`config.mk`:
```
export PLATFORM = ihp-sg13g2
export DESIGN_NAME = fifo_ctrl_param
export DESIGN_NICKNAME = d
export VERILOG_FILES = /design/src/rtl/fifo_pkg.sv /design/src/rtl/fifo_ns_param.sv /design/src/rtl/fifo_ctrl_param.sv
export SDC_FILE = /design/constraint.sdc
export NUM_CORES = 1
export LEC_CHECK = 0
export BUFFER_PORTS_ARGS = -buffer_cell sg13g2_buf_2
export CAP_MARGIN = 20
export CORE_MARGIN = 20
export CORE_UTILIZATION = 50
export CTS_CLUSTER_SIZE = 4
export DETAILED_ROUTE_END_ITERATION = 10
export GPL_ROUTABILITY_DRIVEN = 0
export PLACE_DENSITY = 0.8
export RECOVER_POWER = 100
export SETUP_SLACK_MARGIN = 0.1
export SYNTH_ARGS = -nofsm -noshare
export SYNTH_HDL_FRONTEND = slang
export SYNTH_HIERARCHICAL = 1
export SYNTH_SLANG_ARGS = --single-unit
```
`constraint.sdc`:
```
create_clock -name clk -period 1.4 [get_ports clk]
set_input_delay 0.14 -clock clk [delete_from_list [all_inputs] [get_ports clk]]
set_output_delay 0.14 -clock clk [all_outputs]
set_load 0.01 [all_outputs]
```
`src/rtl/fifo_pkg.sv`:
```
// fifo_pkg: shared state encoding and depth helper for the parametrised FIFO
package fifo_pkg;

    typedef enum logic [2:0] {
        IDLE     = 3'b000,
        WRITE    = 3'b001,
        READ     = 3'b010,
        WR_ERROR = 3'b011,
        RD_ERROR = 3'b100,
        WR_RD    = 3'b101
    } state_t;

    function automatic int fifo_depth(input int addr_width);
        return 2 ** addr_width;
    endfunction

endpackage

```
`src/rtl/fifo_ns_param.sv`:
```
// fifo_ns_param: combinational next-state and action decode for the FIFO
module fifo_ns_param
    import fifo_pkg::*;
#(
    parameter int ADDR_WIDTH = 3
) (
    input  logic                  wr_en,
    input  logic                  rd_en,
    input  logic [2:0]            state,
    input  logic [ADDR_WIDTH:0]   data_count,
    output logic [2:0]            state_n,
    output logic                  wr_do,
    output logic                  rd_do,
    output logic                  wr_err_n,
    output logic                  rd_err_n
);

    localparam logic [ADDR_WIDTH:0] DEPTH_C = (ADDR_WIDTH + 1)'(fifo_depth(ADDR_WIDTH));

    logic legal, is_full, is_empty;

    // Same decision from every legal state; illegal codes fall back to IDLE with no action
    always_comb begin
        legal    = state <= WR_RD;
        is_full  = data_count == DEPTH_C;
        is_empty = data_count == '0;
        wr_do    = legal && wr_en && !is_full;
        rd_do    = legal && rd_en && !is_empty;
        wr_err_n = legal && wr_en && is_full;
        rd_err_n = legal && rd_en && is_empty;
        state_n  = (wr_do && rd_do) ? WR_RD    :
                   wr_do            ? WRITE    :
                   rd_do            ? READ     :
                   wr_err_n         ? WR_ERROR :
                   rd_err_n         ? RD_ERROR : IDLE;
    end

endmodule

```
`src/rtl/fifo_ctrl_param.sv`:
```
// fifo_ctrl_param: parametrised synchronous FIFO with state, flags and ack/err handshakes
module fifo_ctrl_param
    import fifo_pkg::*;
#(
    parameter int DATA_WIDTH = 32,
    parameter int ADDR_WIDTH = 3,
    parameter int AF_LEVEL   = 6,
    parameter int AE_LEVEL   = 2
) (
    input  logic                  clk,
    input  logic                  reset_n,
    input  logic                  wr_en,
    input  logic                  rd_en,
    input  logic [DATA_WIDTH-1:0] din,
    output logic [DATA_WIDTH-1:0] dout,
    output logic [2:0]            state,
    output logic [ADDR_WIDTH:0]   data_count,
    output logic                  full,
    output logic                  empty,
    output logic                  almost_full,
    output logic                  almost_empty,
    output logic                  wr_ack,
    output logic                  wr_err,
    output logic                  rd_ack,
    output logic                  rd_err
);

    localparam int DEPTH = fifo_depth(ADDR_WIDTH);
    localparam logic [ADDR_WIDTH:0] DEPTH_C = (ADDR_WIDTH + 1)'(DEPTH);
    localparam logic [ADDR_WIDTH:0] AF_C    = (ADDR_WIDTH + 1)'(AF_LEVEL);
    localparam logic [ADDR_WIDTH:0] AE_C    = (ADDR_WIDTH + 1)'(AE_LEVEL);

    logic [DATA_WIDTH-1:0] mem [DEPTH];
    logic [DATA_WIDTH-1:0] dout_q;
    logic [ADDR_WIDTH-1:0] wr_ptr_q, rd_ptr_q;
    logic [ADDR_WIDTH:0]   count_q, count_d;
    logic [2:0]            state_q, state_d;
    logic                  wr_do, rd_do, wr_err_d, rd_err_d;
    logic                  wr_ack_q, wr_err_q, rd_ack_q, rd_err_q;

    fifo_ns_param #(.ADDR_WIDTH(ADDR_WIDTH)) u_ns (
        .wr_en      (wr_en),
        .rd_en      (rd_en),
        .state      (state_q),
        .data_count (count_q),
        .state_n    (state_d),
        .wr_do      (wr_do),
        .rd_do      (rd_do),
        .wr_err_n   (wr_err_d),
        .rd_err_n   (rd_err_d)
    );

    // Count moves only when exactly one side is accepted
    always_comb begin
        count_d = (wr_do && !rd_do) ? count_q + 1'b1 :
                  (rd_do && !wr_do) ? count_q - 1'b1 : count_q;
    end

    // Storage is not reset; contents survive reset by design
    always_ff @(posedge clk) begin
        if (wr_do) mem[wr_ptr_q] <= din;
    end

    // State, pointers, count, read data and handshake pulses all commit at the same edge
    always_ff @(posedge clk or negedge reset_n) begin
        if (!reset_n) begin
            state_q  <= IDLE;
            wr_ptr_q <= '0;
            rd_ptr_q <= '0;
            count_q  <= '0;
            dout_q   <= '0;
            wr_ack_q <= 1'b0;
            wr_err_q <= 1'b0;
            rd_ack_q <= 1'b0;
            rd_err_q <= 1'b0;
        end else begin
            state_q  <= state_d;
            count_q  <= count_d;
            wr_ack_q <= wr_do;
            wr_err_q <= wr_err_d;
            rd_ack_q <= rd_do;
            rd_err_q <= rd_err_d;
            if (wr_do) wr_ptr_q <= wr_ptr_q + 1'b1;
            if (rd_do) begin
                rd_ptr_q <= rd_ptr_q + 1'b1;
                dout_q   <= mem[rd_ptr_q];
            end
        end
    end

    assign dout         = dout_q;
    assign state        = state_q;
    assign data_count   = count_q;
    assign full         = count_q == DEPTH_C;
    assign empty        = count_q == '0;
    assign almost_full  = count_q >= AF_C;
    assign almost_empty = count_q <= AE_C;
    assign wr_ack       = wr_ack_q;
    assign wr_err       = wr_err_q;
    assign rd_ack       = rd_ack_q;
    assign rd_err       = rd_err_q;

endmodule

```
`ihp-sg13g2_excerpts/config.mk`:
```
# Some lines of ihp-sg13g2/config.mk
# A value set with ?= is a default, which the design's own settings replace.
export DONT_USE_CELLS += \
sg13g2_lgcp_1 \
sg13g2_sighold \
sg13g2_slgcp_1 \
sg13g2_dfrbp_2
export CORE_MARGIN ?= 17.5
export PLACE_DENSITY ?= 0.65
export MIN_ROUTING_LAYER    ?= Metal2
export MAX_ROUTING_LAYER    ?= Metal5
```
`ihp-sg13g2_excerpts/tech.lef`:
```
# Some lines of ihp-sg13g2/lef/sg13g2_tech.lef
LAYER Metal2
  TYPE ROUTING ;
  DIRECTION VERTICAL ;
  PITCH 0.48 ;
  WIDTH 0.20 ;
END Metal2
LAYER Metal3
  TYPE ROUTING ;
  DIRECTION HORIZONTAL ;
  PITCH 0.42 ;
  WIDTH 0.20 ;
END Metal3
LAYER Metal4
  TYPE ROUTING ;
  DIRECTION VERTICAL ;
  PITCH 0.48 ;
  WIDTH 0.20 ;
END Metal4
LAYER Metal5
  TYPE ROUTING ;
  DIRECTION HORIZONTAL ;
  PITCH 0.42 ;
  WIDTH 0.20 ;
END Metal5
# Some lines of ihp-sg13g2/lef/sg13g2_stdcell.lef
SITE CoreSite
  CLASS CORE ;
  SIZE 0.48 BY 3.78 ;
END CoreSite
```
`ihp-sg13g2_excerpts/setRC.tcl`:
```
# Some lines of ihp-sg13g2/setRC.tcl
# Resistance in kohm and capacitance in pF, per um of wire. Final timing uses extracted values instead.
set_layer_rc -layer Metal2 -resistance 2.53519E-03 -capacitance 1.69121E-04
set_layer_rc -layer Metal3 -resistance 1.54329E-03 -capacitance 1.82832E-04
set_layer_rc -layer Metal4 -resistance 6.31424E-04 -capacitance 1.66454E-04
set_layer_rc -layer Metal5 -resistance 6.84051E-04 -capacitance 8.57431E-05
set_wire_rc -signal -resistance 2.07259E-03 -capacitance 1.73072E-04
set_wire_rc -clock -resistance 2.48603E-03 -capacitance 1.44812E-04
```
`ihp-sg13g2_excerpts/cells.lib`:
```
/* An excerpt, not the whole library; the values are those that the flow read. It holds, for a
   selection of cell families, the type with the most instances after synthesis (run 1). Some cells
   of the worst setup path after synthesis (run 1) are included. Delay tables are given for some
   arcs of that path. The other tables are samples, cut to their first index points. Other cells,
   attributes and tables are omitted. */
/* ihp-sg13g2/lib/sg13g2_stdcell_typ_1p20V_25C.lib */
library (sg13g2_stdcell_typ_1p20V_25C) {
  delay_model : table_lookup;
  capacitive_load_unit (1,pf);
  leakage_power_unit : "1pW";
  time_unit : "1ns";
  voltage_unit : "1V";
  nom_temperature : 25;
  nom_voltage : 1.2;
  operating_conditions (sg13g2_stdcell_typ_1p20V_25C) {
    process : 1;
    temperature : 25;
    voltage : 1.2;
  }
  lu_table_template (TIMING_DELAY_7x7ds1) {
    variable_1 : input_net_transition;
    variable_2 : total_output_net_capacitance;
  }
  power_lut_template (passive_POWER_7x1ds1) {
    variable_1 : input_transition_time;
  }
  cell (sg13g2_buf_1) {
    area : 7.2576;
    cell_leakage_power : 110.317;
    pin (X) {
      direction : "output";
      function : "A";
    }
    pin (A) {
      direction : "input";
      capacitance : 0.00226339;
    }
  }
  cell (sg13g2_buf_16) {
    area : 45.36;
    pin (X) {
      direction : "output";
      function : "A";
      timing () {
        related_pin : "A";
        timing_sense : positive_unate;
        timing_type : combinational;
        cell_rise (TIMING_DELAY_7x7ds1) {
          index_1 ("0.0186, 0.0966, 0.174, 0.3294, 0.6408, 1.263, 2.5074");
          index_2 ("0.001, 0.3744, 0.624, 1.0368, 1.728, 2.88, 4.8");
          values ( \
            "0.0559696, 0.129942, 0.174003, 0.246122, 0.366899, 0.567565, 0.901839", \
            "0.09361, 0.168776, 0.212744, 0.284899, 0.405533, 0.606663, 0.940961", \
            "0.118026, 0.195208, 0.238981, 0.311206, 0.431669, 0.632459, 0.966917", \
            "0.153532, 0.234971, 0.278392, 0.350112, 0.470125, 0.670778, 1.00496", \
            "0.20233, 0.294003, 0.336776, 0.408536, 0.527923, 0.72739, 1.06152", \
            "0.267844, 0.375442, 0.419163, 0.490642, 0.60992, 0.808407, 1.14129", \
            "0.357741, 0.487835, 0.534002, 0.609052, 0.728364, 0.926306, 1.25873" \
          );
        }
      }
    }
    pin (A) {
      direction : "input";
      capacitance : 0.0170499;
    }
  }
  cell (sg13g2_dfrbpq_1) {
    area : 48.9888;
    cell_leakage_power : 510.516;
    pin (Q) {
      direction : "output";
      function : "IQ";
    }
    pin (CLK) {
      direction : "input";
      capacitance : 0.00276968;
      internal_power () {
        rise_power (passive_POWER_7x1ds1) {
          index_1 ("0.0186, 0.0966, 0.174");
          values ( \
            "0.0110468, 0.0106605, 0.0106869" \
          );
        }
      }
    }
    pin (D) {
      direction : "input";
      capacitance : 0.00141962;
    }
    pin (RESET_B) {
      direction : "input";
      capacitance : 0.00508666;
    }
    ff (IQ,IQN) {
      clear : "RESET_B'";
      clocked_on : "CLK";
      next_state : "D";
    }
  }
  cell (sg13g2_mux2_1) {
    area : 18.144;
    cell_leakage_power : 246.339;
    pin (X) {
      direction : "output";
      function : "(!S*A0)+(S*A1)";
    }
    pin (A0) {
      direction : "input";
      capacitance : 0.00278055;
    }
    pin (A1) {
      direction : "input";
      capacitance : 0.00288461;
    }
    pin (S) {
      direction : "input";
      capacitance : 0.00505031;
    }
  }
  cell (sg13g2_nand2_1) {
    area : 7.2576;
    cell_leakage_power : 81.2456;
    pin (Y) {
      direction : "output";
      function : "!(A*B)";
    }
    pin (A) {
      direction : "input";
      capacitance : 0.00288593;
    }
    pin (B) {
      direction : "input";
      capacitance : 0.00297812;
    }
  }
  cell (sg13g2_nand3_1) {
    area : 9.072;
    pin (Y) {
      direction : "output";
      function : "!(A*B*C)";
      timing () {
        related_pin : "C";
        timing_sense : negative_unate;
        timing_type : combinational;
        cell_fall (TIMING_DELAY_7x7ds1) {
          index_1 ("0.0186, 0.0966, 0.174, 0.3294, 0.6408, 1.263, 2.5074");
          index_2 ("0.001, 0.0234, 0.039, 0.0648, 0.108, 0.18, 0.3");
          values ( \
            "0.0571511, 0.192513, 0.285443, 0.439264, 0.696317, 1.12471, 1.839", \
            "0.0828929, 0.223763, 0.317191, 0.471129, 0.728545, 1.15743, 1.87152", \
            "0.099889, 0.250183, 0.344842, 0.499122, 0.756678, 1.18554, 1.8998", \
            "0.123249, 0.295429, 0.395541, 0.55316, 0.811579, 1.24064, 1.95658", \
            "0.153729, 0.37037, 0.482429, 0.65214, 0.919915, 1.35218, 2.06685", \
            "0.191117, 0.4857, 0.621321, 0.817591, 1.11162, 1.56554, 2.29138", \
            "0.248953, 0.650458, 0.832689, 1.07665, 1.42319, 1.93123, 2.70611" \
          );
        }
      }
    }
    pin (A) {
      direction : "input";
      capacitance : 0.00287977;
    }
    pin (B) {
      direction : "input";
      capacitance : 0.00300949;
    }
    pin (C) {
      direction : "input";
      capacitance : 0.00297917;
    }
  }
  cell (sg13g2_nor3_2) {
    area : 16.3296;
    pin (Y) {
      direction : "output";
      function : "!(A+B+C)";
      timing () {
        related_pin : "C";
        timing_sense : negative_unate;
        timing_type : combinational;
        cell_fall (TIMING_DELAY_7x7ds1) {
          index_1 ("0.0186, 0.0966, 0.174, 0.3294, 0.6408, 1.263, 2.5074");
          index_2 ("0.001, 0.0468, 0.078, 0.1296, 0.216, 0.36, 0.6");
          values ( \
            "0.0219158, 0.0750388, 0.109612, 0.166759, 0.262387, 0.421814, 0.687382", \
            "0.0433905, 0.121461, 0.158881, 0.217158, 0.312757, 0.472176, 0.737876", \
            "0.0543906, 0.156197, 0.200116, 0.263631, 0.361862, 0.52141, 0.786924", \
            "0.0677191, 0.208145, 0.264289, 0.341338, 0.451942, 0.617763, 0.884254", \
            "0.0840272, 0.283749, 0.360884, 0.462441, 0.600295, 0.792951, 1.07718", \
            "0.100625, 0.386853, 0.497984, 0.638178, 0.825801, 1.07197, 1.41163", \
            "0.110892, 0.514108, 0.677646, 0.884244, 1.14497, 1.48558, 1.93061" \
          );
        }
      }
    }
    pin (A) {
      direction : "input";
      capacitance : 0.00575969;
    }
    pin (B) {
      direction : "input";
      capacitance : 0.0057518;
    }
    pin (C) {
      direction : "input";
      capacitance : 0.00557185;
    }
  }
  cell (sg13g2_xnor2_1) {
    area : 14.5152;
    cell_leakage_power : 194.767;
    pin (Y) {
      direction : "output";
      function : "!(A^B)";
    }
    pin (A) {
      direction : "input";
      capacitance : 0.00562179;
    }
    pin (B) {
      direction : "input";
      capacitance : 0.00508831;
    }
  }
}
```
Use of the excerpt's cells after synthesis (run 1)
- instances and area (cell ; number ; total area (um^2)):
    mux2_1 ; 389 ; 7058.0
    dfrbpq_1 ; 305 ; 14941.6
    buf_1 ; 42 ; 304.8
    xnor2_1 ; 8 ; 116.1
    nand2_1 ; 7 ; 50.8
    nand3_1 ; 5 ; 45.4
    buf_16 ; 2 ; 90.7
    nor3_2 ; 2 ; 32.7
    types not in the excerpt (25) ; 145 ; 3073.6
    total ; 905 ; 25713.6

Cell delays on the worst setup path before layout (run 1)
OpenSTA, ideal clock, no wires.
- path type: register to register
- clock arrival at the launching flip-flop: 0.0000 ns
- arcs (cell ; pins ; edge in and out ; input transition (ns) ; load (pF) ; arc delay (ns) ; arrival at the output (ns)):
    dfrbpq_1 ; CLK -> Q ; rise -> rise ; 0.0000 ; 0.0407 ; 0.2604 ; 0.2604
    nor3_2 ; C -> Y ; rise -> fall ; 0.1723 ; 0.0136 ; 0.0821 ; 0.3425
    a21oi_1 ; A2 -> Y ; fall -> rise ; 0.0574 ; 0.0219 ; 0.1939 ; 0.5364
    buf_16 ; A -> X ; rise -> rise ; 0.2063 ; 0.0340 ; 0.1323 ; 0.6687
    nand3_1 ; C -> Y ; rise -> fall ; 0.0313 ; 0.0105 ; 0.1193 ; 0.7880
    nor2_2 ; B -> Y ; fall -> rise ; 0.1101 ; 0.0363 ; 0.1774 ; 0.9654
    buf_8 ; A -> X ; rise -> rise ; 0.1715 ; 0.0509 ; 0.1378 ; 1.1032
    mux2_2 ; S -> X ; rise -> fall ; 0.0447 ; 0.0014 ; 0.1719 ; 1.2751
- arrival: 1.2751 ns
- required time: 1.2768 ns
- setup slack: 0.0017 ns

==> results of run 1 <==
## flip-flops by register name, indices dropped and copies added (netlist names), 3 cells and up
name / flops
data_count: 4
dout: 32
mem: 256
rd_ptr_q: 3
state: 3
wr_ptr_q: 3
## layout make-up
| class | instances | area share, % |
|---|---|---|
| clock buffers | 100 | 12.9 |
| clock inverters | 2 | 0.0373 |
| inverters | 1 | 0.0160 |
| multi-input cells | 506 | 27.8 |
| flip-flops and latches | 305 | 43.8 |
| tie cells | 256 | 5.45 |
| repair buffers | 258 | 9.97 |
## cell families (layout without fill, tap and decap cells)
kind of cell / after synthesis / after routing / synth area share (%)
compound gates: 5 / 5 / 0.197
xor+xnor: 11 / 11 / 0.621
buf+inv: 93 / 361 / 5.12
flops: 305 / 305 / 58.1
mux: 449 / 449 / 34.4
other cells: 1 / 256 / 0.0282
simple gates: 41 / 41 / 1.57
## where the power goes
| group | internal (mW) | switching [mW] | total (mW) |
|---|---|---|---|
| Clock | 9.99 | 3.54 | 13.5 |
| Sequential | 17.8 | 1.61 | 19.4 |
| Combinational | 7.23 | 3.80 | 11.0 |
## timing repair
item                                    in CTS  in global routing
hold endpoints to repair                   163                  6
gates cloned                                 0                  0
gates resized for setup                      8                 54
setup buffers                               19                 12
pin swaps                                    8                  8
endpoints found under the setup margin     188                243
hold buffers                                33                  2
## metrics by stage
step	setup TNS [ns]	instance area, µm²
floorplan	0	27600
global placement	0	28300
detailed placement	0	28300
CTS	0	33500
global route	-0.100	34100
finish	0	34100
## synth_stat cells, types with 2 or more instances
cell type    n  share of area [%]
nand3_1      5               0.18
buf_1       42                1.2
nand2_1      7               0.20
nand2b_1     4               0.14
buf_4        8               0.45
buf_8       30                2.8
a21oi_1      2              0.071
nor2_1       5               0.14
nor2_2       5               0.21
buf_2       10               0.35
nor2b_1      3               0.11
dfrbpq_1   305                 58
xor2_1       3               0.17
nor3_1       2              0.071
mux4_1      32                4.7
xnor2_1      8               0.45
mux2_1     389                 27
mux2_2      28                2.2
buf_16       2               0.35
nor3_2       2               0.13
## worst paths after layout
check,startpoint,to,cells past startpoint
hold / removal,reset_n,dout[6]$_DFFE_PN0P_,2
hold reg to reg,dout[2]$_DFFE_PN0P_,dout[2]$_DFFE_PN0P_,1
max in group asynchronous,reset_n,dout[18]$_DFFE_PN0P_,4
setup / recovery,data_count[2]$_DFFE_PN0P_,wr_ptr_q[2]$_DFFE_PN0P_,10
min in group clk,rd_en,rd_err$_DFF_PN0_,3
setup reg to reg,data_count[2]$_DFFE_PN0P_,wr_ptr_q[2]$_DFFE_PN0P_,10
## metal layers
metal	vias up	wire (µm)	part of all wire (%)	global-route usage [%]
Metal4	2	525	1.2	0.0903
Metal1	4333	-	-	-
Metal3	100	19500	44	13.1
Metal2	3798	24600	55	20.0
Metal5	-	7	0.016	0
==> results.json, run 1 <==
{
  "status": "complete, but fails checks",
  "failed_checks": "max-fanout violations",
  "multiInputGateArea_um2": 9470,
  "drv_cap": 0,
  "clk_latency_ns": 0.40,
  "peakVddDrop_uv": 17200,
  "grt_pass1_wl_mm": 67.8,
  "seqCellArea_um2": 14900,
  "avgViaCountPerCell": 5.77,
  "critPathKind": "reg -> reg",
  "antenna_found_initial": 0,
  "avgRoutedWirePerCell_um": 31.3,
  "grt_overflow_total": 0,
  "synth_seq_cells": 305,
  "syn-cell-area_um2": 25700,
  "grt_pass1_vias": 9171,
  "fmax_mhz": 740,
  "cp.required_ns": 1.67,
  "cp_slowest_cell": "dfrbpq_1",
  "ff2ff_setup_slack_ns": 0.05,
  "grtUsageTotal_pct": 8.14,
  "period_share_pct": 96.6,
  "cts_buffers": 94,
  "synthCells": 905,
  "total_power_mw": 44.0,
  "grt_max_degree": 17,
  "fin_nets": 1458,
  "vias": 8233,
  "final_common_cell": "mux2_1",
  "seq_area_frac_synth_pct": 58.1,
  "finalSetupViolCount": 0,
  "synth_warnings": 4,
  "leakage_nw": 1400,
  "synth.distinct_cells": 33,
  "crit_fanout": 7,
  "clk_pin_slew_ns": 0.02,
  "worstPathCellList": "nor3_2 > a21oi_2 > nand3_1 > buf_1 > buf_1 > buf_1 > buf_1 > buf_1 > buf_1 > xnor2_1",
  "dr.first_iter.drc_count": 304,
  "dpl.hpwl_mm": 29.8,
  "crit_top_cell": "buf_1",
  "start_kind": "flip-flop",
  "clk_path_buf_depth": 3,
  "crit_buf_inv": 6,
  "fillCellCount": 1966,
  "tap_cells": 0,
  "drv_fanout": 1,
  "rsz0062_at_grt": "yes",
  "routed_wl_mm": 44.7,
  "place_ws_ns": 0.0191,
  "coreArea_um2": 50500,
  "relSlewSlack_pct": 87.8,
  "syn_to_final_growth_pct": 32.6,
  "synth.avg_cell_area_um2": 28.4,
  "critPathTopFamily": "buffers and inverters",
  "ant_nets": 0,
  "initial_core_util_pct": 50.9,
  "die_h_um": 267,
  "fin_util_pct": 67.5,
  "ios": 83,
  "worst_pin_slew_ns": 0.306,
  "hold_viol": 0,
  "tritoncts": "built",
  "powerDensity_nw_per_um2": 1290,
  "instances_no_fill": 1428,
  "slew_viol_final": 0,
  "std_cell_rows": 59,
  "root_buffer": "buf_8",
  "worst_hold_path_type": "in -> async",
  "ys.flop_type": "dfrbpq_1",
  "finalCriticalPeriod_ns": 1.35,
  "max_stage_delay_ns": 0.23,
  "diodes": 0,
  "critPathArrivalTime_ns": 1.63,
  "numPortBuffers": 82,
  "cp-end-kind": "flip-flop",
  "dp.cells": 1260,
  "die_w_um": 267,
  "setup_ws_ns": 0.0477,
  "h-tree-depth": 4,
  "drive_above_1_share_pct": 21.3,
  "drc": 0,
  "final_cell_mix": "mux2_1 (389), dfrbpq_1 (303), tiehi (256)",
  "clock-sinks": 305,
  "skew_ns": 0.00993,
  "hold_ws_ns": 0.307,
  "dieArea_um2": 71200,
  "firstDrtPassIters": 4
}
(Power assumes the default switching activity.)
==> run 2: changes to the inputs <==
- PLACE_DENSITY: 0.8 -> 0.77
- clock period: 1.4 -> 1.5 ns (I/O delays scaled with it)
==> run 2 against run 1 <==
Compared with the run above: the flow still finishes with violations (max-fanout violations); via count fell by 3.2%; die area unchanged; non-clock buffer count fell by 24.
==> results.json, run 2 (synthesized netlist as in run 1, its figures left out) <==
{
  "status": "complete, but fails checks",
  "failed_checks": "max-fanout violations",
  "grt_pass1_vias": 9100,
  "ff2ff_setup_slack_ns": 0.14,
  "drive_above_1_share_pct": 17.1,
  "p_seq_share_pct": 44.7,
  "routed_wl_mm": 43.0,
  "finalCriticalPeriod_ns": 1.36,
  "power_switching_mw": 8.14,
  "coreArea_um2": 50500,
  "peakVddDrop_uv": 18800,
  "worstPathCellList": "buf_1 > nor4_1 > nor2_2 > buf_8 > buf_1 > mux2_1",
  "tritoncts": "built",
  "worst_pin_slew_ns": 0.289,
  "critPathKind": "reg -> reg",
  "skew_ns": 0.00674,
  "clk_pin_slew_ns": 0.02,
  "std_cell_rows": 59,
  "largest_reg_flops": 256,
  "drv_cap": 0,
  "comb_power_share_pct": 24.1,
  "finalSetupViolCount": 0,
  "start_kind": "flip-flop",
  "die_w_um": 267,
  "dieArea_um2": 71200,
  "firstDrtPassIters": 4,
  "antenna_found_initial": 0,
  "clock-sinks": 305,
  "ant_nets": 0,
  "grt_pass1_wl_mm": 66.4,
  "internal_power_mw": 32.3,
  "multiInputGateArea_um2": 9450,
  "diodes": 0,
  "worst_hold_path_type": "in -> reg",
  "avgViaCountPerCell": 5.69,
  "slew_viol_final": 0,
  "tap_cells": 0,
  "final_cell_mix": "mux2_1 (389), dfrbpq_1 (305), tiehi (256)",
  "clk_latency_ns": 0.39,
  "initial_core_util_pct": 50.9,
  "cp_slowest_cell": "nor4_1",
  "clk_path_buf_depth": 3,
  "seqCellArea_um2": 14900,
  "grt_max_degree": 17,
  "rsz0062_at_grt": "yes",
  "critPathArrivalTime_ns": 1.63,
  "root_buffer": "buf_8",
  "cts_buffers": 94,
  "leakage_nw": 1410,
  "fin_setup_tns_ns": 0,
  "relSlewSlack_pct": 88.5,
  "dr.first_iter.drc_count": 271,
  "place_ws_ns": -0.0228,
  "period_share_pct": 90.8,
  "syn_to_final_growth_pct": 29.9,
  "h-tree-depth": 4,
  "vias": 7970,
  "cp.required_ns": 1.77,
  "hold_viol": 0,
  "drc": 0,
  "grtUsageTotal_pct": 7.98,
  "crit_top_cell": "buf_1",
  "drv_fanout": 1,
  "grt_overflow_total": 0,
  "p_sw_share_pct": 20.2,
  "fmax_mhz": 735,
  "fin_nets": 1434,
  "setup_ws_ns": 0.139,
  "power.share.clock_pct": 31.2,
  "crit_fanout": 8,
  "avgRoutedWirePerCell_um": 30.7,
  "fillCellCount": 2105,
  "dpl.hpwl_mm": 30.0,
  "powerDensity_nw_per_um2": 1210,
  "ios": 83,
  "cp-end-kind": "flip-flop",
  "numPortBuffers": 82,
  "registers.top_by_ff_count": "mem",
  "final_common_cell": "mux2_1",
  "max_stage_delay_ns": 0.25,
  "die_h_um": 267
}
==> run 2: changes by cell type in the layout (fill, tap and decap cells not counted), sizes merged <==
cell / previous run / this run
buf: 323 / 297
dlygate4sd3: 35 / 34
==> run 2: final timing paths <==
check                                     startpoint              endpoint  cells after the start
max reg2reg                data_count[2]$_DFFE_PN0P_  dout[17]$_DFFE_PN0P_                      6
max in group asynchronous                    reset_n  dout[21]$_DFFE_PN0P_                      4
max                        data_count[2]$_DFFE_PN0P_  dout[17]$_DFFE_PN0P_                      6
min in group asynchronous                    reset_n   dout[7]$_DFFE_PN0P_                      2
min                                           din[1]   mem[2][1]$_DFFE_PP_                      2
min reg2reg                     dout[13]$_DFFE_PN0P_  dout[13]$_DFFE_PN0P_                      1
==> run 2: critical path, delay by kind of cell (launching register included) <==
| family | cells | cell delay, ns |
|---|---|---|
| mux | 1 | 0.19 |
| simple gates | 2 | 0.38 |
| buf+inv | 3 | 0.48 |
| flops | 1 | 0.18 |
==> run 2: metrics by stage <==
stage	utilization (%)	std cells	power, mW	hold WS [ns]	instance area, µm²
global route	66.1	1401	41.9	0.0146	33400
global placement	56.2	1258	27.6	0.307	28400
finish	66.1	1401	40.4	0.0406	33400
CTS	65.8	1384	40.7	0.0000944	33300
floorplan	-	1160	25.6	0.240	27600
detailed placement	56.2	1259	27.9	0.309	28400
==> run 2: final cells by class <==
class                   instances  share of cell area, %
tie cells                     256                   5.56
clock inverters                 2                 0.0380
repair buffers                234                   8.24
inverters                       1                 0.0163
flip-flops and latches        305                   44.7
multi-input cells             506                   28.3
clock buffers                  97                   13.1
==> run 2: power by group through the flow <==
stage	registers, mW	logic, mW	clock network, mW
CTS	18.1	9.90	12.7
global route	18.4	10.5	13.0
finish	18.1	9.73	12.6
global placement	18.1	9.57	0
detailed placement	18.1	9.72	0
floorplan	17.6	7.94	0
==> run 2: per-layer routing <==
metal / part of all wire, % / GRT usage, % / vias up / wire (µm)
Metal1: - / - / 4298 / -
Metal2: 53 / 19.1 / 3633 / 23000
Metal3: 46 / 13.4 / 39 / 19800
Metal4: 0.50 / 0 / 0 / 213
Metal5: 0 / 0 / - / 0
==> run 2: what timing repair did <==
item | CTS | global route
hold buffers | 26 | 8
endpoints found under the setup margin | 81 | 172
pin swaps | 1 | 4
hold endpoints to repair | 132 | 22
setup buffers | 0 | 9
resized for setup | 9 | 20
==> run 3: changes to the inputs <==
- PLACE_DENSITY: 0.77 -> 0.7
- SYNTH_HIERARCHICAL: 1 -> not set
==> run 3 against run 2 <==
Compared with the run above: the run still ends with max-fanout violations unresolved; synthesized area is 2.7% lower; worst setup slack worse by 0.053 ns; count of clock-buffer cells in the layout stayed put; sequential power hardly changed; die area is 2.3% lower; critical endpoint is now mem[6][19]$_DFFE_PP_.
==> results.json, run 3 <==
{
  "status": "complete, but fails checks",
  "failed_checks": "max-fanout violations",
  "clock-sinks": 305,
  "crit_fanout": 5,
  "rsz0062_at_grt": "yes",
  "ant_nets": 0,
  "finalSetupViolCount": 0,
  "avgViaCountPerCell": 5.69,
  "ios": 83,
  "fin_nets": 1462,
  "cts_buffers": 94,
  "syn_to_final_growth_pct": 32.6,
  "detail_route.wirelength.metal2_mm": 23.2,
  "setup_ws_ns": 0.0853,
  "synth_seq_cells": 305,
  "skew_ns": 0.0136,
  "grtUsageTotal_pct": 7.88,
  "powerDensity_nw_per_um2": 1190,
  "clk_pin_slew_ns": 0.02,
  "final_cell_mix": "dfrbpq_1 (302), mux2_1 (258), tiehi (256)",
  "cp-end-kind": "flip-flop",
  "antenna_found_initial": 0,
  "cp.required_ns": 1.77,
  "std_cell_rows": 58,
  "slew_viol_final": 0,
  "start_kind": "flip-flop",
  "total_power_mw": 39.6,
  "grt_max_degree": 17,
  "die_h_um": 264,
  "die_w_um": 264,
  "drc": 0,
  "wl_metal3_mm": 18.2,
  "dr.first_iter.drc_count": 288,
  "drv_cap": 0,
  "metal4WireLength_um": 365,
  "finalCriticalPeriod_ns": 1.41,
  "synth.avg_cell_area_um2": 26.9,
  "dpl.hpwl_mm": 29.2,
  "critPathKind": "reg -> reg",
  "synth.area.top_cells": "dfrbpq_1 (60%), mux2_1 (19%), mux4_1 (9.7%)",
  "relSlewSlack_pct": 88.8,
  "synthCells": 930,
  "drive_above_1_share_pct": 16.0,
  "ys.flop_type": "dfrbpq_1",
  "synth.distinct_cells": 34,
  "firstDrtPassIters": 4,
  "place_ws_ns": -0.0303,
  "grt_overflow_total": 0,
  "yosysTopAreaCellShare_pct": 59.7,
  "seq_area_frac_synth_pct": 59.7,
  "dp.cells": 1280,
  "routed_wl_mm": 41.8,
  "yosys-top-cells-count": "dfrbpq_1 (305), mux2_1 (258), mux4_1 (64)",
  "vias": 8128,
  "diodes": 0,
  "avgRoutedWirePerCell_um": 29.2,
  "tap_cells": 0,
  "instances_no_fill": 1429,
  "grt_pass1_vias": 8986,
  "leakage_nw": 1320,
  "period_share_pct": 94.3,
  "grt_pass1_wl_mm": 63.8,
  "critPathArrivalTime_ns": 1.68,
  "clk_path_buf_depth": 3,
  "syn-cell-area_um2": 25000,
  "worst_pin_slew_ns": 0.281,
  "synth_area_leader_cell": "dfrbpq_1",
  "final_common_cell": "dfrbpq_1",
  "yosysMostFrequentCell": "dfrbpq_1",
  "root_buffer": "buf_8",
  "fin_setup_tns_ns": 0,
  "fmax_mhz": 707,
  "hold_ws_ns": 0.0222,
  "h-tree-depth": 4,
  "coreArea_um2": 48900,
  "hold_viol": 0,
  "numPortBuffers": 82,
  "largest_reg_flops": 256,
  "peakVddDrop_uv": 10700,
  "synth_warnings": 1,
  "tritoncts": "built",
  "worst_hold_path_type": "in -> reg",
  "registers.top_by_ff_count": "mem",
  "initial_core_util_pct": 51.1,
  "dieArea_um2": 69500,
  "drv_fanout": 1,
  "clk_latency_ns": 0.40
}
[run 3: changes by cell type after synthesis, sizes merged, moves of 3 or more]
cell / delta
nand3: +4
mux4: +32
nor2: -6
buf: +12
nand2: +32
nor2b: +31
inv: +5
mux2: -159
a21oi: +32
and2: +3
a221oi: +3
o21ai: +33
[run 3: stage by stage]
| step | util (%) | instance area (µm²) |
|---|---|---|
| after floorplan | - | 26900 |
| after global placement | 56.5 | 27700 |
| after detailed placement | 56.5 | 27700 |
| after CTS | 66.6 | 32600 |
| after global routing | 67.8 | 33200 |
| final | 67.8 | 33200 |
[run 3: logic make-up (layout without fill, tap and decap cells)]
kind of cell    count (synthesis)  in the layout  share of synthesized area, %
mux                           322            322                          28.5
flops                         305            305                          59.7
buf+inv                       110            354                          4.64
simple gates                  107            107                          3.74
compound gates                 76             76                          2.87
xor+xnor                        9              9                         0.522
other cells                     1            256                        0.0290
[run 3: timing repair]
action | 4_1_cts | 5_1_grt
hold buffers | 26 | 3
setup buffers | 2 | 19
gates resized for setup | 16 | 54
setup endpoints to repair | 203 | 211
hold endpoints to repair | 123 | 6
pin swaps | 1 | 4
[run 3: worst paths after layout]
| check | slack [ns] | startpoint | depth (start not counted) | endpoint |
|---|---|---|---|---|
| max | 0.09 | data_count[2]$_DFFE_PN0P_ | 9 | mem[6][19]$_DFFE_PP_ |
| min in group asynchronous | 0.16 | reset_n | 1 | dout[28]$_DFFE_PN0P_ |
| min | 0.02 | din[12] | 2 | mem[7][12]$_DFFE_PP_ |
| max reg2reg | 0.09 | data_count[2]$_DFFE_PN0P_ | 9 | mem[6][19]$_DFFE_PP_ |
| max in group asynchronous | 0.73 | reset_n | 3 | dout[18]$_DFFE_PN0P_ |
| min reg2reg | 0.28 | dout[26]$_DFFE_PN0P_ | 2 | dout[26]$_DFFE_PN0P_ |
[run 3: area by class of cell]
cell class / count / area [µm²]
sequential: 305 / 14900
inverter: 6 / 34.5
tie: 256 / 1860
clock buffer: 97 / 4380
timing repair buffer: 249 / 3030
fill: 2000 / 15800
clock inverter: 2 / 12.7
multi-input combinational: 514 / 8900
[run 3: power breakdown]
group          internal (mW)  switching (mW)
sequential              16.5            1.41
combinational           5.79            3.36
clock                   9.30            3.26
total                   31.6            8.03
[run 3: critical path: stages (launching register included)]
cell      delay (ns)
dfrbpq_2        0.19
nor3_2          0.04
a221oi_1        0.15
buf_2           0.14
buf_8           0.08
buf_1           0.09
nand3_1         0.17
buf_4           0.16
buf_2           0.12
mux2_1          0.14
[run 3: per-layer routing]
metal,share of wire (%),vias up,track usage (%)
Metal3,44,68,12.6
Metal2,56,3650,19.6
Metal1,-,4410,-
Metal4,0.87,0,0
Metal5,0,-,0
